$ cat src/rtl/glitch_sequencer.sv
// rtl/glitch_sequencer.sv - scheduled multi-channel fault injector (arm, trigger, delay, inject)
module glitch_sequencer #(
  parameter int          WIDTH     = 32,
  parameter int          CHANNELS  = 2,
  parameter int          CNT_W     = 16,
  parameter logic [31:0] LFSR_SEED = 32'hACE1_1234
) (
  input  logic                      clk,
  input  logic                      reset,
  input  logic [CHANNELS*WIDTH-1:0] data_in,
  output logic [CHANNELS*WIDTH-1:0] data_out,
  input  logic                      arm,
  input  logic                      trigger,
  input  logic                      abort,
  input  logic [1:0]                cfg_mode,
  input  logic [CHANNELS-1:0]       cfg_chan_mask,
  input  logic [CNT_W-1:0]          cfg_delay,
  input  logic [CNT_W-1:0]          cfg_duration,
  input  logic [WIDTH-1:0]          cfg_pattern,
  output logic                      busy,
  output logic                      glitch_active,
  output logic                      done,
  output logic [7:0]                glitch_count
);

  typedef enum logic [2:0] {
    S_IDLE,
    S_ARMED,
    S_DELAY,
    S_INJECT,
    S_DONE
  } state_t;

  localparam logic [CNT_W-1:0] CNT_ONE = {{(CNT_W-1){1'b0}}, 1'b1};
  localparam logic [31:0]      TAPS    = 32'h8020_0003;

  state_t               state, state_nx;
  logic [CNT_W-1:0]     cnt, cnt_nx;
  logic [1:0]           sh_mode;
  logic [CHANNELS-1:0]  sh_mask;
  logic [CNT_W-1:0]     sh_delay;
  logic [CNT_W-1:0]     sh_duration;
  logic [WIDTH-1:0]     sh_pattern;
  logic [31:0]          lfsr;
  logic [CNT_W-1:0]     dur_m1;

  // A zero duration still produces a single glitched cycle.
  assign dur_m1 = (sh_duration == '0) ? '0 : sh_duration - CNT_ONE;

  always_ff @(posedge clk) begin
    if (reset) begin
      state        <= S_IDLE;
      cnt          <= '0;
      sh_mode      <= '0;
      sh_mask      <= '0;
      sh_delay     <= '0;
      sh_duration  <= '0;
      sh_pattern   <= '0;
      lfsr         <= LFSR_SEED;
      glitch_count <= '0;
    end else begin
      state <= state_nx;
      cnt   <= cnt_nx;
      if (state == S_IDLE && arm) begin
        sh_mode     <= cfg_mode;
        sh_mask     <= cfg_chan_mask;
        sh_delay    <= cfg_delay;
        sh_duration <= cfg_duration;
        sh_pattern  <= cfg_pattern;
      end
      lfsr <= {1'b0, lfsr[31:1]} ^ (lfsr[0] ? TAPS : 32'h0);
      if (state == S_DONE && glitch_count != 8'hFF)
        glitch_count <= glitch_count + 8'd1;
    end
  end

  always_comb begin
    state_nx = state;
    cnt_nx   = cnt;
    case (state)
      S_IDLE: begin
        if (arm) state_nx = S_ARMED;
      end
      S_ARMED: begin
        if (abort) begin
          state_nx = S_IDLE;
        end else if (trigger) begin
          cnt_nx   = sh_delay;
          state_nx = S_DELAY;
        end
      end
      S_DELAY: begin
        if (abort) begin
          state_nx = S_IDLE;
        end else if (cnt == '0) begin
          cnt_nx   = dur_m1;
          state_nx = S_INJECT;
        end else begin
          cnt_nx = cnt - CNT_ONE;
        end
      end
      S_INJECT: begin
        if (abort)            state_nx = S_IDLE;
        else if (cnt == '0)   state_nx = S_DONE;
        else                  cnt_nx   = cnt - CNT_ONE;
      end
      S_DONE:  state_nx = S_IDLE;
      default: state_nx = S_IDLE;
    endcase
  end

  assign busy          = (state != S_IDLE);
  assign glitch_active = (state == S_INJECT);
  assign done          = (state == S_DONE);

  for (genvar c = 0; c < CHANNELS; c++) begin : g_ch
    logic [WIDTH-1:0] rnd;
    logic [WIDTH-1:0] din;
    logic [WIDTH-1:0] dout;

    // Each channel sees the LFSR rotated by a further byte.
    for (genvar i = 0; i < WIDTH; i++) begin : g_bit
      assign rnd[i] = lfsr[(i + 8 * c) % 32];
    end

    assign din = data_in[c*WIDTH +: WIDTH];

    always_comb begin
      dout = din;
      if (glitch_active && sh_mask[c]) begin
        case (sh_mode)
          2'd0:    dout = sh_pattern;
          2'd1:    dout = din ^ sh_pattern;
          2'd2:    dout = rnd;
          default: dout = din ^ (rnd & sh_pattern);
        endcase
      end
    end

    assign data_out[c*WIDTH +: WIDTH] = dout;
  end

endmodule

$ cat config.mk
export PLATFORM = ihp-sg13g2
export DESIGN_NAME = glitch_sequencer
export DESIGN_NICKNAME = d
export VERILOG_FILES = /design/src/rtl/glitch_sequencer.sv
export SDC_FILE = /design/constraint.sdc
export NUM_CORES = 1
export LEC_CHECK = 0
export CAP_MARGIN = 20
export CORE_MARGIN = 20
export CORE_UTILIZATION = 64
export DETAILED_ROUTE_END_ITERATION = 8
export DONT_BUFFER_PORTS = 1
export PLACE_DENSITY_LB_ADDON = 0.2
export SLEW_MARGIN = 10
export SYNTH_ARGS = -nofsm -noshare
export SYNTH_HDL_FRONTEND = slang
export SYNTH_SLANG_ARGS = --single-unit
$ cat constraint.sdc
create_clock -name clk -period 1.9 [get_ports clk]
set_clock_uncertainty 0.1 [all_clocks]
set_input_delay 0.38 -clock clk [delete_from_list [all_inputs] [get_ports clk]]
set_output_delay 0.38 -clock clk [all_outputs]
set_load 0.03 [all_outputs]
==> results.py, run 1 <==
metrics = {
    "run_status": {
        "status": "finished with violations",
        "violations": "hold timing, fanout limit, setup timing",
    },
    "clocking": {
        "cts_tree": "built",
        "clockBufferDepth": 3,
        "clock_latency_ns": 0.37,
        "cts_sinks": 127,
        "h-tree-depth": 5,
        "clockRootBuffer": "buf_8",
        "clk_pin_slew_ns": 0.02,
        "cts_buffers": 49,
    },
    "layout": {
        "layout.nets": 1848,
        "n_fill_cell": 995,
        "areaGrowthSynthToFinish_pct": 27.9,
        "regArea_um2": 6220,
        "antennaDiodeCount": 0,
        "multi_input_area_um2": 10700,
        "drive_above_1_share_pct": 16.0,
    },
    "worst_setup_path": {
        "path_class": "flop to output port",
        "worstReg2RegStart": "cnt[0]",
        "arrival_ns": 1.72,
        "rrSetupSlack_ns": 0.17,
        "required_ns": 1.42,
        "cp_max_fo": 8,
        "cp-start-kind": "flop",
        "worstSetupEndpointType": "output port",
        "r2r-end": "cnt[6]",
        "reg2reg_depth": 8,
    },
    "grt": {
        "grt_util_metal2_pct": 40.0,
        "antenna_found_initial": 0,
        "grt_usage_pct": 14.5,
        "grt_pass1_wl_um": 70900,
        "grt-ovfl-total": 0,
        "grt_pass1_vias": 10037,
        "grtUsagemetal4_pct": 1.21,
        "metal3_usage_pct": 19.3,
        "grt_max_degree": 125,
        "busiest_layer": "Metal2",
    },
    "min_path": {
        "hold_depth": 1,
        "min_from": "reset",
        "hp-class": "primary input to flop",
        "holdPathEnd": "sh_pattern[29]",
    },
    "sta": {
        "period_needed_ns": 2.20,
        "relSlewSlack_pct": 87.0,
        "rsz0062_at_grt": "true",
        "finalCritPeriodShare_pct": 116,
        "fmax_ghz": 0.454,
        "setup_viol": 64,
        "hold_viol_final": 6,
        "worstMarginPinSlew_ns": 0.326,
        "hold_ws_ns": -0.0102,
        "drv_slew": 0,
        "setup_slack_ns": -0.300,
        "drv_fanout": 1,
    },
    "power": {
        "powerDensity_nw_per_um2": 380,
        "p_total_mw": 8.62,
        "ir_drop_uv": 11900,
        "cellLeakagePower_nw": 459,
    },
    "place": {
        "place_congestion": 0.539,
        "hpwl_um": 35400,
        "port_buffers": 0,
    },
    "floorplanning": {
        "pin_count": 212,
        "die-area_um2": 42600,
        "num_rows": 43,
        "die-width_um": 206,
        "core-area_um2": 27000,
        "fp.dieH_um": 206,
        "start_util_pct": 65.7,
        "taps": 0,
    },
    "synthesis": {
        "synth_area_um2": 17700,
        "netlist_instances": 1402,
        "synth.distinct_cells": 31,
        "ys_seq_area_share_pct": 35.1,
        "synth_seq_cells": 127,
        "syn_area_per_cell_um2": 12.7,
        "yosysWarnings": 1,
    },
    "detailed_routing": {
        "drt_iter0_markers": 1412,
        "drc_errors": 0,
        "dr.pass1.iters": 5,
        "ant_nets": 0,
        "routed_wl_um": 49900,
        "post_drt_wl_per_cell_um": 29.2,
        "viasPerCell": 6.66,
        "num_vias": 11383,
    },
    "flow_run": {
        "max_cap_viol_count": 0,
    },
}
==> cell type report <==
type                    instances  share of cell area, %
clock buffers                  49                   6.63
clock inverters                 1                 0.0240
inverters                      20                  0.480
multi-input cells            1142                   47.3
flip-flops and latches        127                   27.4
tie cells                     127                   4.06
repair buffers                244                   14.1
==> through the flow <==
step	util [%]	setup WS (ns)	instances	setup TNS (ns)	instance area, um2
4_1_cts	82.1	-0.151	1698	-6.98	22200
3_5_place_dp	73.4	0.0760	1626	0	19800
6_report	84.1	-0.300	1710	-10.48	22700
3_3_place_gp	73.4	0.125	1626	0	19800
5_1_grt	84.1	-0.380	1710	-16.48	22700
2_1_floorplan	-	0.195	1528	0	18700
==> synth_stat cells <==
library cell    n  area share (%)
xor2_1          8            0.65
nor2_1        149             6.1
buf_4           6            0.49
or2_1          15            0.77
nand2b_1       10            0.51
dfrbpq_1      127              35
buf_1          81             3.3
and2_1          4            0.20
nand3_1        76             3.9
and3_1          6            0.43
tiehi           1           0.041
nor2_2          1           0.061
nor3_1         15            0.77
nor4_1          5            0.31
mux2_1         64             6.5
a21o_1          6            0.43
a221oi_1       21             1.7
buf_8           3            0.40
buf_2          22             1.1
a22oi_1         4            0.24
a21oi_1        84             4.3
nand3b_1        2            0.14
inv_1          20            0.61
o21ai_1       209              11
nand4_1         5            0.31
nor4_2          5            0.61
and4_1          3            0.25
nand2_1       345              14
xnor2_1        15             1.2
or4_1           2            0.16
nor2b_1        88             4.5
==> worst max-delay path: stages (launching register included) <==
cell	delay, ns
dfrbpq_1	0.18
nor2b_2	0.15
and3_2	0.25
buf_4	0.16
nand2_1	0.10
o21ai_1	0.18
nand2_1	0.12
nand3_1	0.08
buf_4	0.12
==> placed cells by master (no fill, tap or decap), drive strengths merged, types with 21 or more instances in the layout <==
cell type  instances
a21oi             84
a221oi            21
buf              280
dfrbpq           127
inv               21
mux2              64
nand2            345
nand3             76
nor2             150
nor2b             88
o21ai            209
tiehi            127
==> kinds of logic (layout without fill, tap and decap cells) <==
kind of cell / count (synthesis) / in the layout / share of synthesized area (%)
other cells: 1 / 127 / 0.0409
mux: 64 / 64 / 6.55
compound gates: 324 / 324 / 17.4
xor+xnor: 23 / 23 / 1.88
simple gates: 731 / 731 / 33.1
flops: 127 / 127 / 35.1
buf+inv: 132 / 314 / 5.94
==> how the worst max path moves through the flow <==
stage | start | endpoint | slack (ns)
3_5_place_dp | state[1] | data_out[20] | 0.08
5_1_grt | state[1] | data_out[3] | -0.38
4_1_cts | state[1] | data_out[42] | -0.15
6_report | state[1] | data_out[3] | -0.30
2_1_floorplan | state[1] | data_out[10] | 0.19
3_3_place_gp | state[1] | data_out[40] | 0.13
==> report_power, final <==
group          switching (mW)  internal (mW)
combinational           0.653          0.476
clock                    1.07           2.49
sequential              0.126           3.80
==> timing repair <==
item                                   4_1_cts  5_1_grt
hold buffers                                 6        7
setup endpoints to repair                   64       65
cloned                                       0        0
resized for setup                          120       60
endpoints found under the hold margin        8        7
setup buffers                               16        8
pin swaps                                   63       56
==> layer usage <==
metal / vias to the layer above / wire length, um
Metal1: 5327 / -
Metal2: 5132 / 24600
Metal3: 904 / 18800
Metal4: 20 / 6320
Metal5: - / 112
==> registers in the layout (all words and copies together), names as in the netlist <==
signal and cells:
sh_mask 2, sh_mode 2, sh_duration 16, sh_delay 16
glitch_count 8, sh_pattern 32, g_ch.rnd 32, state 3
cnt 16
(Power assumes the default switching activity.)
==> run 2: changes to the inputs <==
CELL_PAD_IN_SITES_DETAIL_PLACEMENT = 1   (was default)
CELL_PAD_IN_SITES_GLOBAL_PLACEMENT = 1   (was default)
CORE_UTILIZATION = 49   (was 64)
==> results.py, run 2 (synthesis gave the netlist of run 1 again) <==
metrics = {
    "place": {
        "port_buffers": 0,
        "place_congestion": 0.507,
        "placed_area_um2": 19900,
        "dp_cells": 1633,
        "hpwl_um": 40000,
    },
    "sta": {
        "hold_ws_ns": -0.0228,
        "setup_slack_ns": -0.270,
        "worstMarginPinSlew_ns": 0.315,
        "drv_slew": 0,
        "drv_fanout": 1,
        "rsz0062_at_grt": "true",
        "period_needed_ns": 2.17,
        "tns_ns": -10.73,
        "finalCritPeriodShare_pct": 114,
        "hold_viol_final": 12,
        "setup_viol": 64,
        "fmax_ghz": 0.461,
        "relSlewSlack_pct": 87.4,
    },
    "detailed_routing": {
        "ant_nets": 0,
        "drc_errors": 0,
        "post_drt_wl_per_cell_um": 34.6,
        "dr.pass1.iters": 4,
        "num_vias": 11731,
        "viasPerCell": 6.72,
        "routed_wl_um": 60400,
        "drt_iter0_markers": 1186,
    },
    "flow_run": {
        "max_cap_viol_count": 0,
    },
    "clocking": {
        "clockRootBuffer": "buf_8",
        "clk_pin_slew_ns": 0.03,
        "clock_latency_ns": 0.38,
        "cts_buffers": 49,
        "clockBufferDepth": 3,
        "cts_tree": "built",
        "cts_sinks": 127,
        "h-tree-depth": 5,
    },
    "floorplanning": {
        "die-width_um": 230,
        "taps": 0,
        "fp.dieH_um": 230,
        "start_util_pct": 50.4,
        "die-area_um2": 53000,
        "core-area_um2": 35200,
        "num_rows": 49,
        "pin_count": 212,
    },
    "grt": {
        "antenna_found_initial": 0,
        "grt_pass1_vias": 11085,
        "grt_max_degree": 124,
        "grt_usage_pct": 13.5,
        "grt_pass1_wl_um": 81800,
        "grt-ovfl-total": 0,
    },
    "worst_setup_path": {
        "cp-start-kind": "flop",
        "path_class": "flop to output port",
        "cp_max_fo": 7,
        "arrival_ns": 1.69,
        "worstSetupEndpointType": "output port",
        "required_ns": 1.42,
    },
    "min_path": {
        "hp-class": "primary input to flop",
    },
    "power": {
        "ir_drop_uv": 6410,
        "powerDensity_nw_per_um2": 372,
        "p_total_mw": 8.77,
        "cellLeakagePower_nw": 694,
    },
    "layout": {
        "fin_area_um2": 23600,
        "n_fill_cell": 2421,
        "drive_above_1_share_pct": 17.7,
        "antennaDiodeCount": 0,
        "areaGrowthSynthToFinish_pct": 32.8,
        "mostFrequentLayoutCells": "313 x nand2_1, 209 x o21ai_1, 127 x tiehi",
        "layout.nets": 1884,
        "final_common_cell": "nand2_1",
        "fin_cells": 1746,
    },
    "run_status": {
        "status": "finished with violations",
        "violations": "hold timing, fanout limit, setup timing",
    },
}
[run 2: stage by stage]
step | util (%) | worst slack, ns | hold slack (ns)
2_1_floorplan | - | 0.195 | 0.175
3_3_place_gp | 56.6 | 0.112 | 0.187
3_5_place_dp | 56.6 | 0.0604 | 0.192
4_1_cts | 65.2 | -0.141 | 0.000140
5_1_grt | 66.9 | -0.424 | -0.0147
6_report | 66.9 | -0.270 | -0.0228
[run 2: path summary, 6_finish.rpt]
check                                   from             end  slack [ns]  cells after the start
worst min register to register  sh_delay[10]    sh_delay[10]        0.19                      2
worst min-delay path                   reset  sh_pattern[30]       -0.02                      1
worst max-delay path                state[1]     data_out[3]       -0.27                     10
worst max register to register        cnt[7]          cnt[5]        0.11                      7
[run 2: where the power goes]
group          internal, mW  switching, mW  total, mW
clock network          2.50           1.10       3.60
registers              3.80          0.140       3.94
logic                 0.523          0.708       1.23
[run 2: worst max-delay path, stage by stage (launching register included)]
cell and delay (ns):
dfrbpq_1 0.19, nor2b_2 0.14, and3_2 0.20, buf_2 0.10, buf_8 0.09, buf_16 0.08
nand2_2 0.06, o21ai_1 0.15, nand2_1 0.10, nand3_1 0.08, buf_4 0.13
[run 2: layout make-up]
type / count / area (um2) / share of cell area, %
tie: 127 / 922 / 3.91
clock inverter: 1 / 5.44 / 0.0231
clock buffer: 49 / 1500 / 6.39
timing repair buffer: 280 / 3970 / 16.9
inverter: 20 / 111 / 0.470
multi-input combinational: 1142 / 10800 / 45.9
sequential: 127 / 6230 / 26.4
[run 2: routing by layer]
metal	track usage, %	routed length (um)	up-vias
Metal5	0	47	-
Metal2	36.7	31400	5587
Metal4	1.14	5820	6
Metal3	18.4	23200	759
Metal1	-	-	5379
[run 2: repair_timing]
item	4_1_cts	5_1_grt
setup buffers	15	11
gates resized for setup	171	54
gates cloned	0	0
setup endpoints to repair	64	74
hold endpoints to repair	30	8
pin swaps	104	81
hold buffers	30	8
==> run 3: changes to the inputs <==
CTS_BUF_LIST = sg13g2_buf_4 sg13g2_buf_8   (was default)
==> results.py, run 3 (synthesis gave the netlist of run 1 again) <==
metrics = {
    "run_status": {
        "status": "finished with violations",
        "violations": "fanout limit, setup timing",
    },
    "power": {
        "p_total_mw": 8.00,
        "cellLeakagePower_nw": 741,
        "powerDensity_nw_per_um2": 354,
        "ir_drop_uv": 9810,
    },
    "sta": {
        "finalCritPeriodShare_pct": 110,
        "relSlewSlack_pct": 87.4,
        "rsz0062_at_grt": "true",
        "setup_slack_ns": -0.188,
        "setup_viol": 64,
        "hold_ws_ns": 0.0373,
        "fmax_ghz": 0.479,
        "tns_ns": -5.90,
        "period_needed_ns": 2.09,
        "drv_fanout": 1,
        "hold_viol_final": 0,
        "worstMarginPinSlew_ns": 0.315,
        "drv_slew": 0,
    },
    "detailed_routing": {
        "drc_errors": 0,
        "post_drt_wl_per_cell_um": 33.4,
        "wl_metal4_um": 4780,
        "dr.pass1.iters": 5,
        "viasPerCell": 6.59,
        "metal3WireLength_um": 21900,
        "drt_iter0_markers": 783,
        "num_vias": 11237,
        "routed_wl_um": 56900,
        "wl_metal2_um": 30200,
        "ant_nets": 0,
    },
    "grt": {
        "grt_usage_pct": 12.8,
        "grt-ovfl-total": 0,
        "grt_pass1_wl_um": 77800,
        "grt_max_degree": 128,
        "antenna_found_initial": 0,
        "grt_pass1_vias": 10774,
    },
    "floorplanning": {
        "core-area_um2": 35200,
        "pin_count": 212,
        "die-width_um": 230,
        "die-area_um2": 53000,
        "num_rows": 49,
        "taps": 0,
        "fp.dieH_um": 230,
        "start_util_pct": 50.4,
    },
    "clocking": {
        "clockRootBuffer": "buf_8",
        "cts_buffers": 49,
        "clock_latency_ns": 0.31,
        "cts_sinks": 127,
        "h-tree-depth": 5,
        "clockBufferDepth": 3,
        "cts_tree": "built",
        "postCtsHoldBufs": 0,
        "clk_pin_slew_ns": 0.03,
    },
    "place": {
        "place_congestion": 0.507,
        "placed_area_um2": 19900,
        "dp_cells": 1633,
        "hpwl_um": 40000,
        "port_buffers": 0,
    },
    "worst_setup_path": {
        "arrival_ns": 1.61,
        "cp-startpoint": "state[1]",
        "required_ns": 1.42,
        "critical_path.endpoint": "data_out[0]",
        "cp_max_fo": 7,
        "timing.critical_path.mode_cell": "nand2_1",
        "reg2reg_depth": 7,
        "cp-start-kind": "flop",
        "critPathMaxStageDelay_ns": 0.19,
        "cpMaxStageDelayCell": "dfrbpq_1",
        "worstReg2RegStart": "cnt[7]",
        "path_cells": "nor2b_2 -> and3_2 -> buf_2 -> buf_8 -> nand2_1 -> o21ai_1 -> nand2_1 -> nand3_1 -> buf_4",
        "worstSetupEndpointType": "output port",
        "path_class": "flop to output port",
        "rrSetupSlack_ns": 0.11,
        "r2r-end": "cnt[6]",
    },
    "layout": {
        "antennaDiodeCount": 0,
        "multi_input_area_um2": 10800,
        "fin_cells": 1704,
        "fin_area_um2": 22600,
        "areaGrowthSynthToFinish_pct": 27.3,
        "regArea_um2": 6230,
        "final_common_cell": "nand2_1",
        "drive_above_1_share_pct": 18.7,
        "layout.nets": 1842,
        "mostFrequentLayoutCells": "305 x nand2_1, 209 x o21ai_1, 127 x tiehi",
        "n_fill_cell": 2475,
    },
    "flow_run": {
        "max_cap_viol_count": 0,
    },
    "min_path": {
        "hp-class": "primary input to flop",
    },
}
## run 3: cell count changes in the layout (fill, tap and decap cells not counted), sizes merged
cell	change
dlygate4sd3	-38
buf	-4
## run 3: what timing repair did
| action | CTS | global route |
|---|---|---|
| pin swaps | 74 | 99 |
| setup endpoints to repair | 64 | 72 |
| setup buffers | 13 | 10 |
| gates resized for setup | 155 | 78 |
## run 3: worst max-delay path, delay by kind of cell (launching register included)
family	cells	cell delay, ns
flops	1	0.19
buf+inv	3	0.30
compound gates	1	0.18
simple gates	5	0.62
## run 3: worst min path at each step
stage / from / end / slack [ns] / depth (start not counted)
3_5_place_dp: sh_delay[10] / sh_delay[10] / 0.19 / 2
5_1_grt: abort / state[2] / 0.02 / 1
3_3_place_gp: sh_delay[10] / sh_delay[10] / 0.19 / 2
6_report: reset / sh_pattern[23] / 0.04 / 1
4_1_cts: abort / state[2] / 0.03 / 1
2_1_floorplan: sh_delay[10] / sh_delay[10] / 0.18 / 2
## run 3: final cells by class
type / instances / share of cell area, %
multi-input cells: 1142 / 48.0
flip-flops and latches: 127 / 27.6
clock inverters: 1 / 0.0241
clock buffers: 49 / 5.12
repair buffers: 238 / 14.7
inverters: 20 / 0.490
tie cells: 127 / 4.08
## run 3: stage by stage
step / util [%] / worst slack (ns)
5_1_grt: 64.1 / -0.281
6_report: 64.1 / -0.188
2_1_floorplan: - / 0.195
3_5_place_dp: 56.6 / 0.0604
4_1_cts: 62.4 / -0.0672
3_3_place_gp: 56.6 / 0.112
## run 3: where the power goes
group / total [mW] / switching [mW] / internal (mW)
Sequential: 3.94 / 0.140 / 3.80
Combinational: 1.16 / 0.684 / 0.480
Clock: 2.89 / 1.01 / 1.89
Total: 8.00 / 1.83 / 6.17
## run 3: routing by layer
layer | vias up | GRT usage [%] | share of wire, %
Metal5 | - | 0 | 0.044
Metal3 | 598 | 18.1 | 38
Metal1 | 5300 | - | -
Metal2 | 5335 | 34.5 | 53
Metal4 | 4 | 0.357 | 8.4
